File: src/rtl/mem_arbiter.sv
// Two-port byte RAM arbiter: serialises port 0 / port 1 accesses one byte at a time
// with a req/ack handshake per port and registered RAM address, data and write strobe.
module mem_arbiter #(
  parameter int unsigned ADDR_WIDTH     = 9,
  parameter int unsigned MEM_LATENCY    = 1,
  parameter int unsigned FIXED_PRIORITY = 0
) (
  input  logic                  clk,
  input  logic                  reset,
  input  logic                  p0_req_i,
  input  logic                  p0_we_i,
  input  logic [ADDR_WIDTH-1:0] p0_addr_i,
  input  logic [7:0]            p0_wdata_i,
  output logic                  p0_ack_o,
  output logic [7:0]            p0_rdata_o,
  input  logic                  p1_req_i,
  input  logic                  p1_we_i,
  input  logic [ADDR_WIDTH-1:0] p1_addr_i,
  input  logic [7:0]            p1_wdata_i,
  output logic                  p1_ack_o,
  output logic [7:0]            p1_rdata_o,
  output logic [ADDR_WIDTH-1:0] mem_raddr_o,
  output logic [ADDR_WIDTH-1:0] mem_waddr_o,
  output logic [7:0]            mem_data_in_o,
  output logic                  mem_write_o,
  input  logic [7:0]            mem_data_out_i,
  output logic                  busy_o,
  output logic                  grant_o
);

  localparam int unsigned CntW = (MEM_LATENCY > 0) ? $clog2(MEM_LATENCY + 1) : 1;
  localparam logic [CntW-1:0] CntLast = CntW'(MEM_LATENCY);

  localparam logic [1:0] StIdle  = 2'd0;
  localparam logic [1:0] StRead  = 2'd1;
  localparam logic [1:0] StWrite = 2'd2;
  localparam logic [1:0] StDone  = 2'd3;

  logic [1:0]            state_q, state_d;
  logic [CntW-1:0]       cnt_q, cnt_d;
  logic                  sel_q, sel_d;
  logic                  last_q, last_d;
  logic                  grant_q, grant_d;
  logic                  ack0_q, ack0_d;
  logic                  ack1_q, ack1_d;
  logic [7:0]            rdata0_q, rdata0_d;
  logic [7:0]            rdata1_q, rdata1_d;
  logic [ADDR_WIDTH-1:0] raddr_q, raddr_d;
  logic [ADDR_WIDTH-1:0] waddr_q, waddr_d;
  logic [7:0]            wdata_q, wdata_d;
  logic                  mem_write_q, mem_write_d;

  logic                  pick;
  logic                  pick_we;
  logic [ADDR_WIDTH-1:0] pick_addr;
  logic [7:0]            pick_wdata;

  // On contention round-robin favours the port that did not win last time.
  always_comb begin
    pick = 1'b0;
    if (p0_req_i && p1_req_i) begin
      pick = (FIXED_PRIORITY != 0) ? 1'b0 : ~last_q;
    end else begin
      pick = p1_req_i;
    end
    pick_we    = pick ? p1_we_i    : p0_we_i;
    pick_addr  = pick ? p1_addr_i  : p0_addr_i;
    pick_wdata = pick ? p1_wdata_i : p0_wdata_i;
  end

  always_comb begin
    state_d     = state_q;
    cnt_d       = cnt_q;
    sel_d       = sel_q;
    last_d      = last_q;
    grant_d     = grant_q;
    ack0_d      = 1'b0;
    ack1_d      = 1'b0;
    rdata0_d    = rdata0_q;
    rdata1_d    = rdata1_q;
    raddr_d     = raddr_q;
    waddr_d     = waddr_q;
    wdata_d     = wdata_q;
    mem_write_d = 1'b0;
    case (state_q)
      StIdle: begin
        if (p0_req_i || p1_req_i) begin
          sel_d   = pick;
          grant_d = pick;
          last_d  = pick;
          if (pick_we) begin
            state_d     = StWrite;
            waddr_d     = pick_addr;
            wdata_d     = pick_wdata;
            mem_write_d = 1'b1;
          end else begin
            state_d = StRead;
            raddr_d = pick_addr;
            cnt_d   = '0;
          end
        end
      end
      StWrite: begin
        state_d = StDone;
        ack0_d  = ~sel_q;
        ack1_d  = sel_q;
      end
      StRead: begin
        // RAM output is valid in the last read cycle; capture it for the granted port.
        if (cnt_q == CntLast) begin
          state_d = StDone;
          ack0_d  = ~sel_q;
          ack1_d  = sel_q;
          if (sel_q) begin
            rdata1_d = mem_data_out_i;
          end else begin
            rdata0_d = mem_data_out_i;
          end
        end else begin
          cnt_d = cnt_q + 1'b1;
        end
      end
      StDone: begin
        state_d = StIdle;
      end
      default: begin
        state_d = StIdle;
      end
    endcase
  end

  always_ff @(posedge clk) begin
    if (reset) begin
      state_q     <= StIdle;
      cnt_q       <= '0;
      sel_q       <= 1'b0;
      last_q      <= 1'b1;
      grant_q     <= 1'b0;
      ack0_q      <= 1'b0;
      ack1_q      <= 1'b0;
      rdata0_q    <= '0;
      rdata1_q    <= '0;
      raddr_q     <= '0;
      waddr_q     <= '0;
      wdata_q     <= '0;
      mem_write_q <= 1'b0;
    end else begin
      state_q     <= state_d;
      cnt_q       <= cnt_d;
      sel_q       <= sel_d;
      last_q      <= last_d;
      grant_q     <= grant_d;
      ack0_q      <= ack0_d;
      ack1_q      <= ack1_d;
      rdata0_q    <= rdata0_d;
      rdata1_q    <= rdata1_d;
      raddr_q     <= raddr_d;
      waddr_q     <= waddr_d;
      wdata_q     <= wdata_d;
      mem_write_q <= mem_write_d;
    end
  end

  assign p0_ack_o      = ack0_q;
  assign p1_ack_o      = ack1_q;
  assign p0_rdata_o    = rdata0_q;
  assign p1_rdata_o    = rdata1_q;
  assign mem_raddr_o   = raddr_q;
  assign mem_waddr_o   = waddr_q;
  assign mem_data_in_o = wdata_q;
  assign mem_write_o   = mem_write_q;
  assign busy_o        = (state_q != StIdle);
  assign grant_o       = grant_q;

endmodule
File: config.mk
export PLATFORM = asap7
export DESIGN_NAME = mem_arbiter
export DESIGN_NICKNAME = d
export VERILOG_FILES = /design/src/rtl/mem_arbiter.sv
export SDC_FILE = /design/constraint.sdc
export NUM_CORES = 1
export LEC_CHECK = 0
export BUFFER_PORTS_ARGS = -buffer_cell BUFx2_ASAP7_75t_R
export CAP_MARGIN = 20
export CORE_AREA = 1.2 1.2 9.3 9.5
export CORNER = TC
export CTS_CLUSTER_DIAMETER = 40
export DETAILED_ROUTE_END_ITERATION = 16
export DIE_AREA = 0 0 10.5 10.7
export HOLD_SLACK_MARGIN = 5.0
export PLACE_DENSITY = 0.82
export SLEW_MARGIN = 20
export SYNTH_ARGS = -nofsm -noshare
export SYNTH_HDL_FRONTEND = slang
export SYNTH_SLANG_ARGS = --single-unit
File: constraint.sdc
# times in ps, capacitances in fF
create_clock -name clk -period 460 [get_ports clk]
set_clock_uncertainty 5 [all_clocks]
set_input_delay 69 -clock clk [delete_from_list [all_inputs] [get_ports clk]]
set_output_delay 69 -clock clk [all_outputs]
set_load 1 [all_outputs]
# ---- After elaboration in Yosys (flattened, before gate mapping)
# Cells that the tools add are included.
dict set report word_totals {
  ff_bits 50
}
dict set report op_classes {
  muxes 17
  add_sub_neg 1
  n_reduce_logical 13
  bitwise_logic 5
  n_eq_ne 6
}
# op count
set op_table {}
lappend op_table {{$reduce_and A3 Y1} 5}
lappend op_table {{$mux W9} 1}
lappend op_table {{$mux W1} 8}
lappend op_table {{$mux W8} 1}
lappend op_table {{$pmux W2 S4} 1}
lappend op_table {{$mux W2} 3}
lappend op_table {{$ne A2 B2 Y1 const B} 3}
lappend op_table {{$pmux W1 S2} 3}
lappend op_table {{$not A1 Y1} 5}
lappend op_table {{$eq A2 B2 Y1 const B} 2}
lappend op_table {{$reduce_and A2 Y1} 2}
lappend op_table {{$reduce_bool A2 Y1} 2}
lappend op_table {{$reduce_or A3 Y1} 1}
lappend op_table {{$eq A2 B1 Y1 const B} 1}
lappend op_table {{$logic_not A2 Y1} 1}
lappend op_table {{$add A1 B1 Y1 const B} 1}
lappend op_table {{$logic_and A1 B1 Y1} 1}
lappend op_table {{$logic_or A1 B1 Y1} 1}

# ---- Longest topological paths before layout
# Gate-level depths: netlist of run 1.
dict set report depth {
  depth_word 6
  depth_mapped 8
  ltp_nobuf 5
}

# ---- Worst setup path before layout of run 1
# No wires, ideal clock.
dict set report synth_timing {
  path_kind {input to register}
  startpoint {input port p0_req_i}
  endpoint {register waddr_q[6], in the netlist mem_waddr_o[6]}
  arrival_ps 223.0
  path_stages 6
  setup_slack_ps 211.9
  path_cell_list {INVx3 OA211x2 AO21x2 NAND2x2 BUFx3 OA211x2}
}
dict set report synth_via {
  elab_chain_len 4
  elab_cells_between_ends 6
  cone_classes {3 x mux; 3 x reduce/logical}
}
# item line
set synth_lines {}
lappend synth_lines {{start: declaration} 10} ;# input logic p0_req_i,
lappend synth_lines {{$logic_and A1 B1 Y1} 61} ;# if (p0_req_i && p1_req_i) begin
lappend synth_lines {{$mux W1} 61}
lappend synth_lines {{$mux W1} 66} ;# pick_we = pick ? p1_we_i : p0_we_i;
lappend synth_lines {{$reduce_and A3 Y1 (no line)} -}
lappend synth_lines {{end signal: assignment} 158} ;# waddr_q <= waddr_d;
lappend synth_lines {{end: declaration} 49} ;# logic [ADDR_WIDTH-1:0] waddr_q, waddr_d;
# Several ways; a longest one is shown, not always the timed one.
# A chain may end at the register's enable or synchronous reset.

# ---- Worst setup path after layout of run 1
dict set report layout_timing {
  startpoint {register grant_q, in the netlist grant_o}
  endpoint {output port grant_o}
}
# item line
set layout_rtl {}
lappend layout_rtl {{start: declaration} 43} ;# logic grant_q, grant_d;
lappend layout_rtl {{start signal: assignment} 152} ;# grant_q <= grant_d;
lappend layout_rtl {{end: declaration} 28} ;# output logic grant_o
# No word-level cell between the ends.

==> results of run 1 <==
-- cell type report --
class,count,area share
flip-flops and latches,50,0.345
clock buffers,8,0.0266
repair buffers,95,0.164
inverters,53,0.0556
multi-input cells,150,0.367
well taps,60,0.0414
-- critical path: stages (launching register included) --
cell	delay [ps]
DFFHQNx1	100
INVx1	60
BUFx2	38
-- stage by stage --
step	instance area, um2	cells	util	total power [W]
final	42.2	416	0.648	0.000321
after global routing	42.2	416	0.648	0.000331
after CTS	42.2	416	0.648	0.000322
after detailed placement	41.1	408	0.631	0.000240
after global placement	41.1	408	0.631	0.000240
after floorplan	34.5	274	-	0.000223
-- worst paths after layout --
| kind | end | depth (start not counted) |
|---|---|---|
| max | grant_o | 2 |
| min | mem_data_in_o[7]$_SDFFE_PP0P_ | 2 |
| max reg2reg | p0_rdata_o[6]$_SDFFE_PP0P_ | 4 |
| min reg2reg | mem_data_in_o[7]$_SDFFE_PP0P_ | 1 |
-- state kept, by name (all words and copies together), names as in the netlist --
register       flops
cnt_q              1
grant_o            1
last_q             1
mem_data_in_o      8
mem_raddr_o        9
mem_waddr_o        9
mem_write_o        1
p0_ack_o           1
p0_rdata_o         8
p1_ack_o           1
p1_rdata_o         8
state_q            2
-- metal layers --
layer  track usage  vias to the layer above  wire length [um]
M7               0                        -                 0
M6               0                        0                 0
M5          0.0368                        0                50
M4          0.0312                       58                75
M3           0.142                      190               310
M2           0.167                     1317               262
M1               -                     1071                 -
-- kinds of logic (layout without fill, tap and decap cells) --
family / Yosys count / after routing / share of synthesized area
simple gates: 60 / 60 / 0.159
buf+inv: 74 / 156 / 0.129
flops: 50 / 50 / 0.422
compound gates: 90 / 90 / 0.289
-- where the power goes --
part	leakage, nW	total, W	switching [W]	internal (W)
clock network	1.50	0.0000868	0.0000412	0.0000456
logic	25.0	0.0000792	0.0000386	0.0000406
registers	11.1	0.000155	0.00000858	0.000146
total	37.6	0.000321	0.0000884	0.000232
-- cell usage in the layout, fill, tap and decap left out --
cell	count
BUFx24	1
BUFx3	1
NAND2x2	2
AO21x1	36
AOI21x1	2
BUFx10	1
OR2x2	1
BUFx2	99
AND2x2	11
INVx1	52
AO211x2	1
AND3x1	7
OA211x2	36
AND4x1	9
OAI22x1	1
AOI211x1	8
NOR2x1	1
OR3x1	1
DFFHQNx1	50
OA21x2	4
OAI21x1	1
AO21x2	1
NAND2x1	28
INVx3	1
BUFx4f	1
==> results_dict.tcl, run 1 <==
set metrics [dict create \
    outcome "completed" \
    synth_top_cell_by_area "DFFHQNx1" \
    first_iter_violations 66 \
    drt-total-wl_um 699 \
    ctsResizeCount 0 \
    setup_ws_ps 129 \
    worst_pin_slew_ps 225 \
    timing_max_transition_violations_final 0 \
    netlist_area_um2 34.5 \
    synth_fp_nets 322 \
    core_um2 65.2 \
    slew_headroom 0.298 \
    routedWlPerCell_um 1.68 \
    std_cell_rows 30 \
    place.gp.congestion 0.539 \
    via_per_inst 6.34 \
    rr_startpoint "state_q[0]$_SDFFE_PP0P_" \
    die_w_um 10.5 \
    max-vdd-ir-drop_uv 2630 \
    cts_root_buf "BUFx2" \
    hold_viol_final 0 \
    yosysMostFrequentCell "INVx1" \
    cts_hold_buffers 0 \
    maxCapViolations 0 \
    period_share 0.719 \
    syn2layout_area_growth_pct 22.3 \
    clockBufferDepth 2 \
    dp_slack_ps 135 \
    dieArea_um2 112 \
    final_layout_size_suffix_gt1_frac 0.449 \
    min_path_type "input pin to flip-flop" \
    post-cts-setup-buffer-count 0 \
    htree_levels 2 \
    synth_common_cells "52 x INVx1, 50 x DFFHQNx1, 36 x AO21x1, 36 x OA211x2, 28 x NAND2x1" \
    nFillCells 353 \
    r2r_slack_ps 158 \
    detail_route.drc_violations 0 \
    first_pass_iters 3 \
    insertion_delay_ps 56 \
    rsz0062_at_grt "false" \
    multi_input_area_um2 15.5 \
    avgSynthCellArea_um2 0.126 \
    port_buffers 94 \
    initial_core_util 0.530 \
    cp_max_fo 12 \
    path_class "flip-flop to output pin" \
    fin_tns_setup_ps 0 \
    dp.final_hpwl_um 527 \
    cts_buffers 5 \
    regArea_um2 14.6 \
    startpoint_type "flip-flop" \
    vias 2636 \
    io_pins 95 \
    synth-seq-area-share 0.422 \
    hold_path_startpoint "reset" \
    grt_pass1_wl_um 1130 \
    cts_tree "done" \
    critPathCaptureType "output pin" \
    synth-seq-cells 50 \
    die_height_um 10.7 \
    grt_util_all_layers 0.0768 \
    syn-instance-count 274 \
    yosysWarnings 1 \
    yosysTopAreaCellShare 0.422 \
    synth_area_leaders "DFFHQNx1 42%, OA211x2 12%, AO21x1 9.1%, NAND2x1 7.1%, INVx1 6.6%" \
    async_reset_ff_frac 0 \
    clock_sinks 50 \
    setup_viol 0 \
    antenna_cells 0 \
    fin_nets 403 \
    startpoint "grant_o$_SDFFE_PP0P_" \
    p_per_area_nw_per_um2 7600 \
    crit_arrival_ps 257 \
    power.leakage_nw 37.6 \
    clkTransAtPathRegs_ps 43 \
    synth_top_flop_cell "DFFHQNx1" \
    first_global_vias 2582 \
    hold_ws_ps 30.4 \
    drtAntennaViolNets 0 \
    grt_overflow 0 \
    ys_types 24 \
    fmax_mhz 3020 \
    worst_ep_required_time_ps 386 \
    grt_max_degree 42 \
    post-route-min-period_ps 331 \
]
(Power assumes the default switching activity.)
==> inputs of run 2 (changes only) <==
- CORE_AREA: 1.2 1.2 9.3 9.5 -> 1.2 1.2 10 10.2
- DIE_AREA: 0 0 10.5 10.7 -> 0 0 11.2 11.4
- PLACE_DENSITY: 0.82 -> 0.74
- clock period: 460 -> 300 ps (I/O delays scaled with it)
==> run 2 against run 1 <==
Flip-flop and latch count unchanged. Total power increased by 50%. Global-route usage shrank 0.74 points. Count of clock-buffer cells in the layout decreased by 1. Sequential share of layout area down 0.83 points. Die area rose by 14%. Sequential power is 52% higher.
==> results_dict.tcl, run 2 (synthesis results as in run 1) <==
set metrics [dict create \
    wl_m3_um 302 \
    nFillCells 430 \
    post-cts-setup-buffer-count 0 \
    std_cell_rows 32 \
    cp.depth 5 \
    maxCapViolations 0 \
    fin_tns_setup_ps 0 \
    vias 2649 \
    startpoint_type "flip-flop" \
    crit_family "flip-flops" \
    power_w 0.000482 \
    cp_max_fo 19 \
    grt_pass1_wl_um 1180 \
    cts_hold_buffers 1 \
    cts_root_buf "BUFx2" \
    outcome "completed" \
    port_buffers 94 \
    max-vdd-ir-drop_uv 3290 \
    ctsResizeCount 0 \
    post-route-min-period_ps 266 \
    clkTransAtPathRegs_ps 44 \
    die_w_um 11.2 \
    syn2layout_area_growth_pct 25.3 \
    slew_headroom 0.739 \
    drtAntennaViolNets 0 \
    rsz0062_at_grt "false" \
    cts_tree "done" \
    clockBufferDepth 2 \
    p_per_area_nw_per_um2 11100 \
    final_layout_size_suffix_gt1_frac 0.469 \
    initial_core_util 0.457 \
    dieArea_um2 128 \
    routed-wl-m4_um 72 \
    timing_max_transition_violations_final 0 \
    dp.final_hpwl_um 561 \
    drt-m2-wl_um 297 \
    crit_buf_inv 2 \
    drt-total-wl_um 727 \
    antenna_cells 0 \
    via_per_inst 6.12 \
    layout_common_cells "107 x BUFx2, 52 x INVx1, 50 x DFFHQNx1, 36 x AO21x1, 36 x OA211x2" \
    place.gp.congestion 0.511 \
    grt_util_all_layers 0.0694 \
    final_util 0.572 \
    routedWlPerCell_um 1.68 \
    crit_chain "INVx1 > AND3x1 > BUFx3 > NAND2x1 > OA211x2" \
    core_um2 75.6 \
    htree_levels 2 \
    fmax_mhz 3760 \
    die_height_um 11.4 \
    first_global_vias 2518 \
    worst_pin_slew_ps 83.7 \
    final_common_cell "BUFx2" \
    setup_viol 0 \
    clock_sinks 50 \
    rr_worst_depth 5 \
    hold_depth 2 \
    first_iter_violations 58 \
    crit_arrival_ps 307 \
    hold_viol_final 0 \
    detail_route.drc_violations 0 \
    insertion_delay_ps 57 \
    slowest_stage "DFFHQNx1" \
    path_class "flip-flop to flip-flop" \
    power.leakage_nw 38.7 \
    worst_ep_required_time_ps 341 \
    min_path_type "input pin to flip-flop" \
    period_share 0.887 \
    critPathCaptureType "flip-flop" \
    io_pins 95 \
    cts_buffers 5 \
    grt_overflow 0 \
    first_pass_iters 4 \
    max_stage_delay_ps 91 \
    fin_nets 416 \
    grt_max_degree 36 \
]
-- run 2: cell count changes in the layout (fill, tap and decap cells not counted), sizes merged --
| cell | delta |
|---|---|
| BUF | +12 |
| INV | +1 |
-- run 2: metal layers --
metal | global-route usage | vias to the layer above | part of all wire
M7 | 0 | - | 0
M3 | 0.121 | 180 | 0.42
M5 | 0.0351 | 0 | 0.074
M6 | 0 | 0 | 0
M4 | 0.0300 | 60 | 0.099
M1 | - | 1097 | -
M2 | 0.157 | 1312 | 0.41
-- run 2: layout make-up --
type	instances	area, um2	share of cell area
timing repair buffer	108	8.03	0.186
clock inverter	1	0.0729	0.00169
sequential	50	14.6	0.337
multi-input combinational	150	15.5	0.358
tap	64	1.87	0.0431
clock buffer	7	0.875	0.0202
inverter	53	2.35	0.0543
-- run 2: per-stage QoR --
stage	hold WS [ps]	setup WS (ps)	instance area, um2	std cells
4_1_cts	6.17	36.6	42.8	427
3_3_place_gp	53.4	39.1	41.8	418
5_1_grt	5.71	23.8	43.3	433
3_5_place_dp	53.7	36.2	41.8	418
2_1_floorplan	51.6	56.2	34.5	274
6_report	9.15	33.9	43.3	433
-- run 2: power breakdown --
group	total (W)	switching, W	internal, W	leakage, nW
combinational	0.000127	0.0000614	0.0000661	26.4
sequential	0.000236	0.0000120	0.000224	11.1
clock	0.000118	0.0000633	0.0000547	1.20
total	0.000482	0.000137	0.000345	38.7
-- run 2: path summary, 6_finish.rpt --
path,end,start,slack (ps)
max,p1_rdata_o[0]$_SDFFE_PP0P_,state_q[0]$_SDFFE_PP0P_,34
min,p1_rdata_o[3]$_SDFFE_PP0P_,mem_data_out_i[3],9
max reg2reg,p1_rdata_o[0]$_SDFFE_PP0P_,state_q[0]$_SDFFE_PP0P_,34
min reg2reg,mem_data_in_o[0]$_SDFFE_PP0P_,mem_data_in_o[0]$_SDFFE_PP0P_,53
==> inputs of run 3 (changes only) <==
--- a/config.mk
+++ b/config.mk
@@ -8,9 +8,9 @@
 export BUFFER_PORTS_ARGS = -buffer_cell BUFx2_ASAP7_75t_R
 export CAP_MARGIN = 20
-export CORE_AREA = 1.2 1.2 10 10.2
+export CORE_AREA = 1 1 9.8 10
 export CORNER = TC
 export CTS_CLUSTER_DIAMETER = 40
 export DETAILED_ROUTE_END_ITERATION = 16
-export DIE_AREA = 0 0 11.2 11.4
+export DIE_AREA = 0 0 10.8 11
 export HOLD_SLACK_MARGIN = 5.0
 export PLACE_DENSITY = 0.74
--- a/constraint.sdc
+++ b/constraint.sdc
@@ -4,3 +4,3 @@
 set_input_delay 45 -clock clk [delete_from_list [all_inputs] [get_ports clk]]
 set_output_delay 45 -clock clk [all_outputs]
-set_load 1 [all_outputs]
+set_load 5 [all_outputs]
==> run 3 against run 2 <==
Sequential power hardly changed. Design area is 0.10% lower. Sequential share of layout area hardly changed. Largest cell class unchanged.
==> results_dict.tcl, run 3 (synthesis results as in run 1) <==
set metrics [dict create \
    power_frac_comb 0.296 \
    setup_viol 0 \
    die_w_um 10.8 \
    crit_chain "NAND2x2 > AO21x1 > AO211x2 > NAND2x1 > OA211x2" \
    max_stage_delay_ps 93 \
    fin_cells 432 \
    path_class "flip-flop to flip-flop" \
    core_um2 77.9 \
    slowest_stage "DFFHQNx1" \
    max-vdd-ir-drop_uv 2810 \
    worst_ep_required_time_ps 340 \
    routedWlPerCell_um 1.62 \
    period_share 0.882 \
    drt-m2-wl_um 259 \
    layout_common_cells "103 x BUFx2, 52 x INVx1, 50 x DFFHQNx1, 36 x AO21x1, 36 x OA211x2" \
    internal-power_w 0.000360 \
    critPathCaptureType "flip-flop" \
    cts_buffers 5 \
    crit_arrival_ps 304 \
    clock_sinks 50 \
    antenna_cells 0 \
    routed-wl-m4_um 76 \
    nFillCells 441 \
    drtAntennaViolNets 0 \
    cp_max_fo 18 \
    fin_tns_setup_ps 0 \
    drt-total-wl_um 700 \
    hold_ws_ps 8.64 \
    grt_util_all_layers 0.0734 \
    port_buffers 94 \
    grt_overflow 0 \
    power_w 0.000522 \
    power.leakage_nw 38.7 \
    min_path_type "input pin to flip-flop" \
    syn2layout_area_growth_pct 25.2 \
    io_pins 95 \
    post-route-min-period_ps 264 \
    grt_pass1_wl_um 1150 \
    worst_pin_slew_ps 82.2 \
    fmax_mhz 3780 \
    die_height_um 11 \
    pwr-share-clk 0.255 \
    first_global_vias 2694 \
    clkTransAtPathRegs_ps 45 \
    ctsResizeCount 0 \
    highest_layer "M5" \
    detail_route.drc_violations 0 \
    p_per_area_nw_per_um2 12100 \
    final_common_cell "BUFx2" \
    cts_root_buf "BUFx2" \
    std_cell_rows 33 \
    startpoint_type "flip-flop" \
    initial_core_util 0.443 \
    vias 2675 \
    clockBufferDepth 2 \
    place.gp.congestion 0.503 \
    cts_tree "done" \
    maxCapViolations 0 \
    rsz0062_at_grt "false" \
    first_iter_violations 120 \
    wl_m3_um 319 \
    dp.final_hpwl_um 526 \
    htree_levels 2 \
    post-cts-setup-buffer-count 0 \
    dieArea_um2 119 \
    hold_viol_final 0 \
    multi_input_area_um2 15.5 \
    outcome "completed" \
    timing_max_transition_violations_final 0 \
    regArea_um2 14.6 \
    insertion_delay_ps 57 \
    p_seq_frac 0.449 \
    final_layout_size_suffix_gt1_frac 0.464 \
    slew_headroom 0.743 \
    fin_nets 413 \
    dp_cells 420 \
    via_per_inst 6.19 \
    grt_max_degree 42 \
    p_sw_w 0.000162 \
    first_pass_iters 3 \
    switching_share 0.310 \
]
-- run 3: changes by cell type in the layout (fill, tap and decap cells not counted), sizes merged --
cell / delta
BUF: -2
INV: -1
-- run 3: routing by layer --
metal	global-route usage	vias up
M1	-	1091
M2	0.156	1357
M3	0.140	172
M4	0.0319	55
M5	0.0325	0
M6	0	0
M7	0	-
-- run 3: power by group through the flow --
stage               sequential [W]  combinational, W  clock (W)
floorplan                 0.000242          0.000126          0
global placement          0.000244          0.000153          0
detailed placement        0.000244          0.000154          0
CTS                       0.000235          0.000155   0.000134
global route              0.000236          0.000162   0.000139
finish                    0.000235          0.000154   0.000133
-- run 3: final timing paths --
path / slack, ps / start / depth (start not counted) / endpoint
worst min-delay path: 9 / mem_data_out_i[3] / 2 / p0_rdata_o[3]$_SDFFE_PP0P_
worst max-delay path: 36 / state_q[1]$_SDFFE_PP0P_ / 5 / mem_raddr_o[1]$_SDFFE_PP0P_
worst min register to register: 52 / mem_data_in_o[0]$_SDFFE_PP0P_ / 1 / mem_data_in_o[0]$_SDFFE_PP0P_
worst max register to register: 36 / state_q[1]$_SDFFE_PP0P_ / 5 / mem_raddr_o[1]$_SDFFE_PP0P_
-- run 3: stage by stage --
stage,setup WS [ps],area [um2],utilization
after floorplan,56.2,34.5,-
after global placement,44.2,41.8,0.536
after detailed placement,40.7,41.8,0.536
after CTS,37.7,43.0,0.552
after global routing,24.9,43.2,0.554
final,35.5,43.2,0.554
-- run 3: area by class of cell --
| class | count | area share |
|---|---|---|
| multi-input cells | 150 | 0.358 |
| inverters | 53 | 0.0543 |
| flip-flops and latches | 50 | 0.337 |
| clock buffers | 8 | 0.0260 |
| repair buffers | 105 | 0.179 |
| well taps | 66 | 0.0445 |
-- run 3: timing repair --
action | in CTS | in global routing
endpoints found under the setup margin | 0 | 0
endpoints found under the hold margin | 8 | 5
hold buffers | 1 | 3
-- run 3: worst max-delay path: cells and delay by family (launching register included) --
kind | cells | cell delay (ps)
flip-flops | 1 | 93
AO/OA/AOI/OAI | 3 | 104
AND/OR/NAND/NOR | 2 | 43
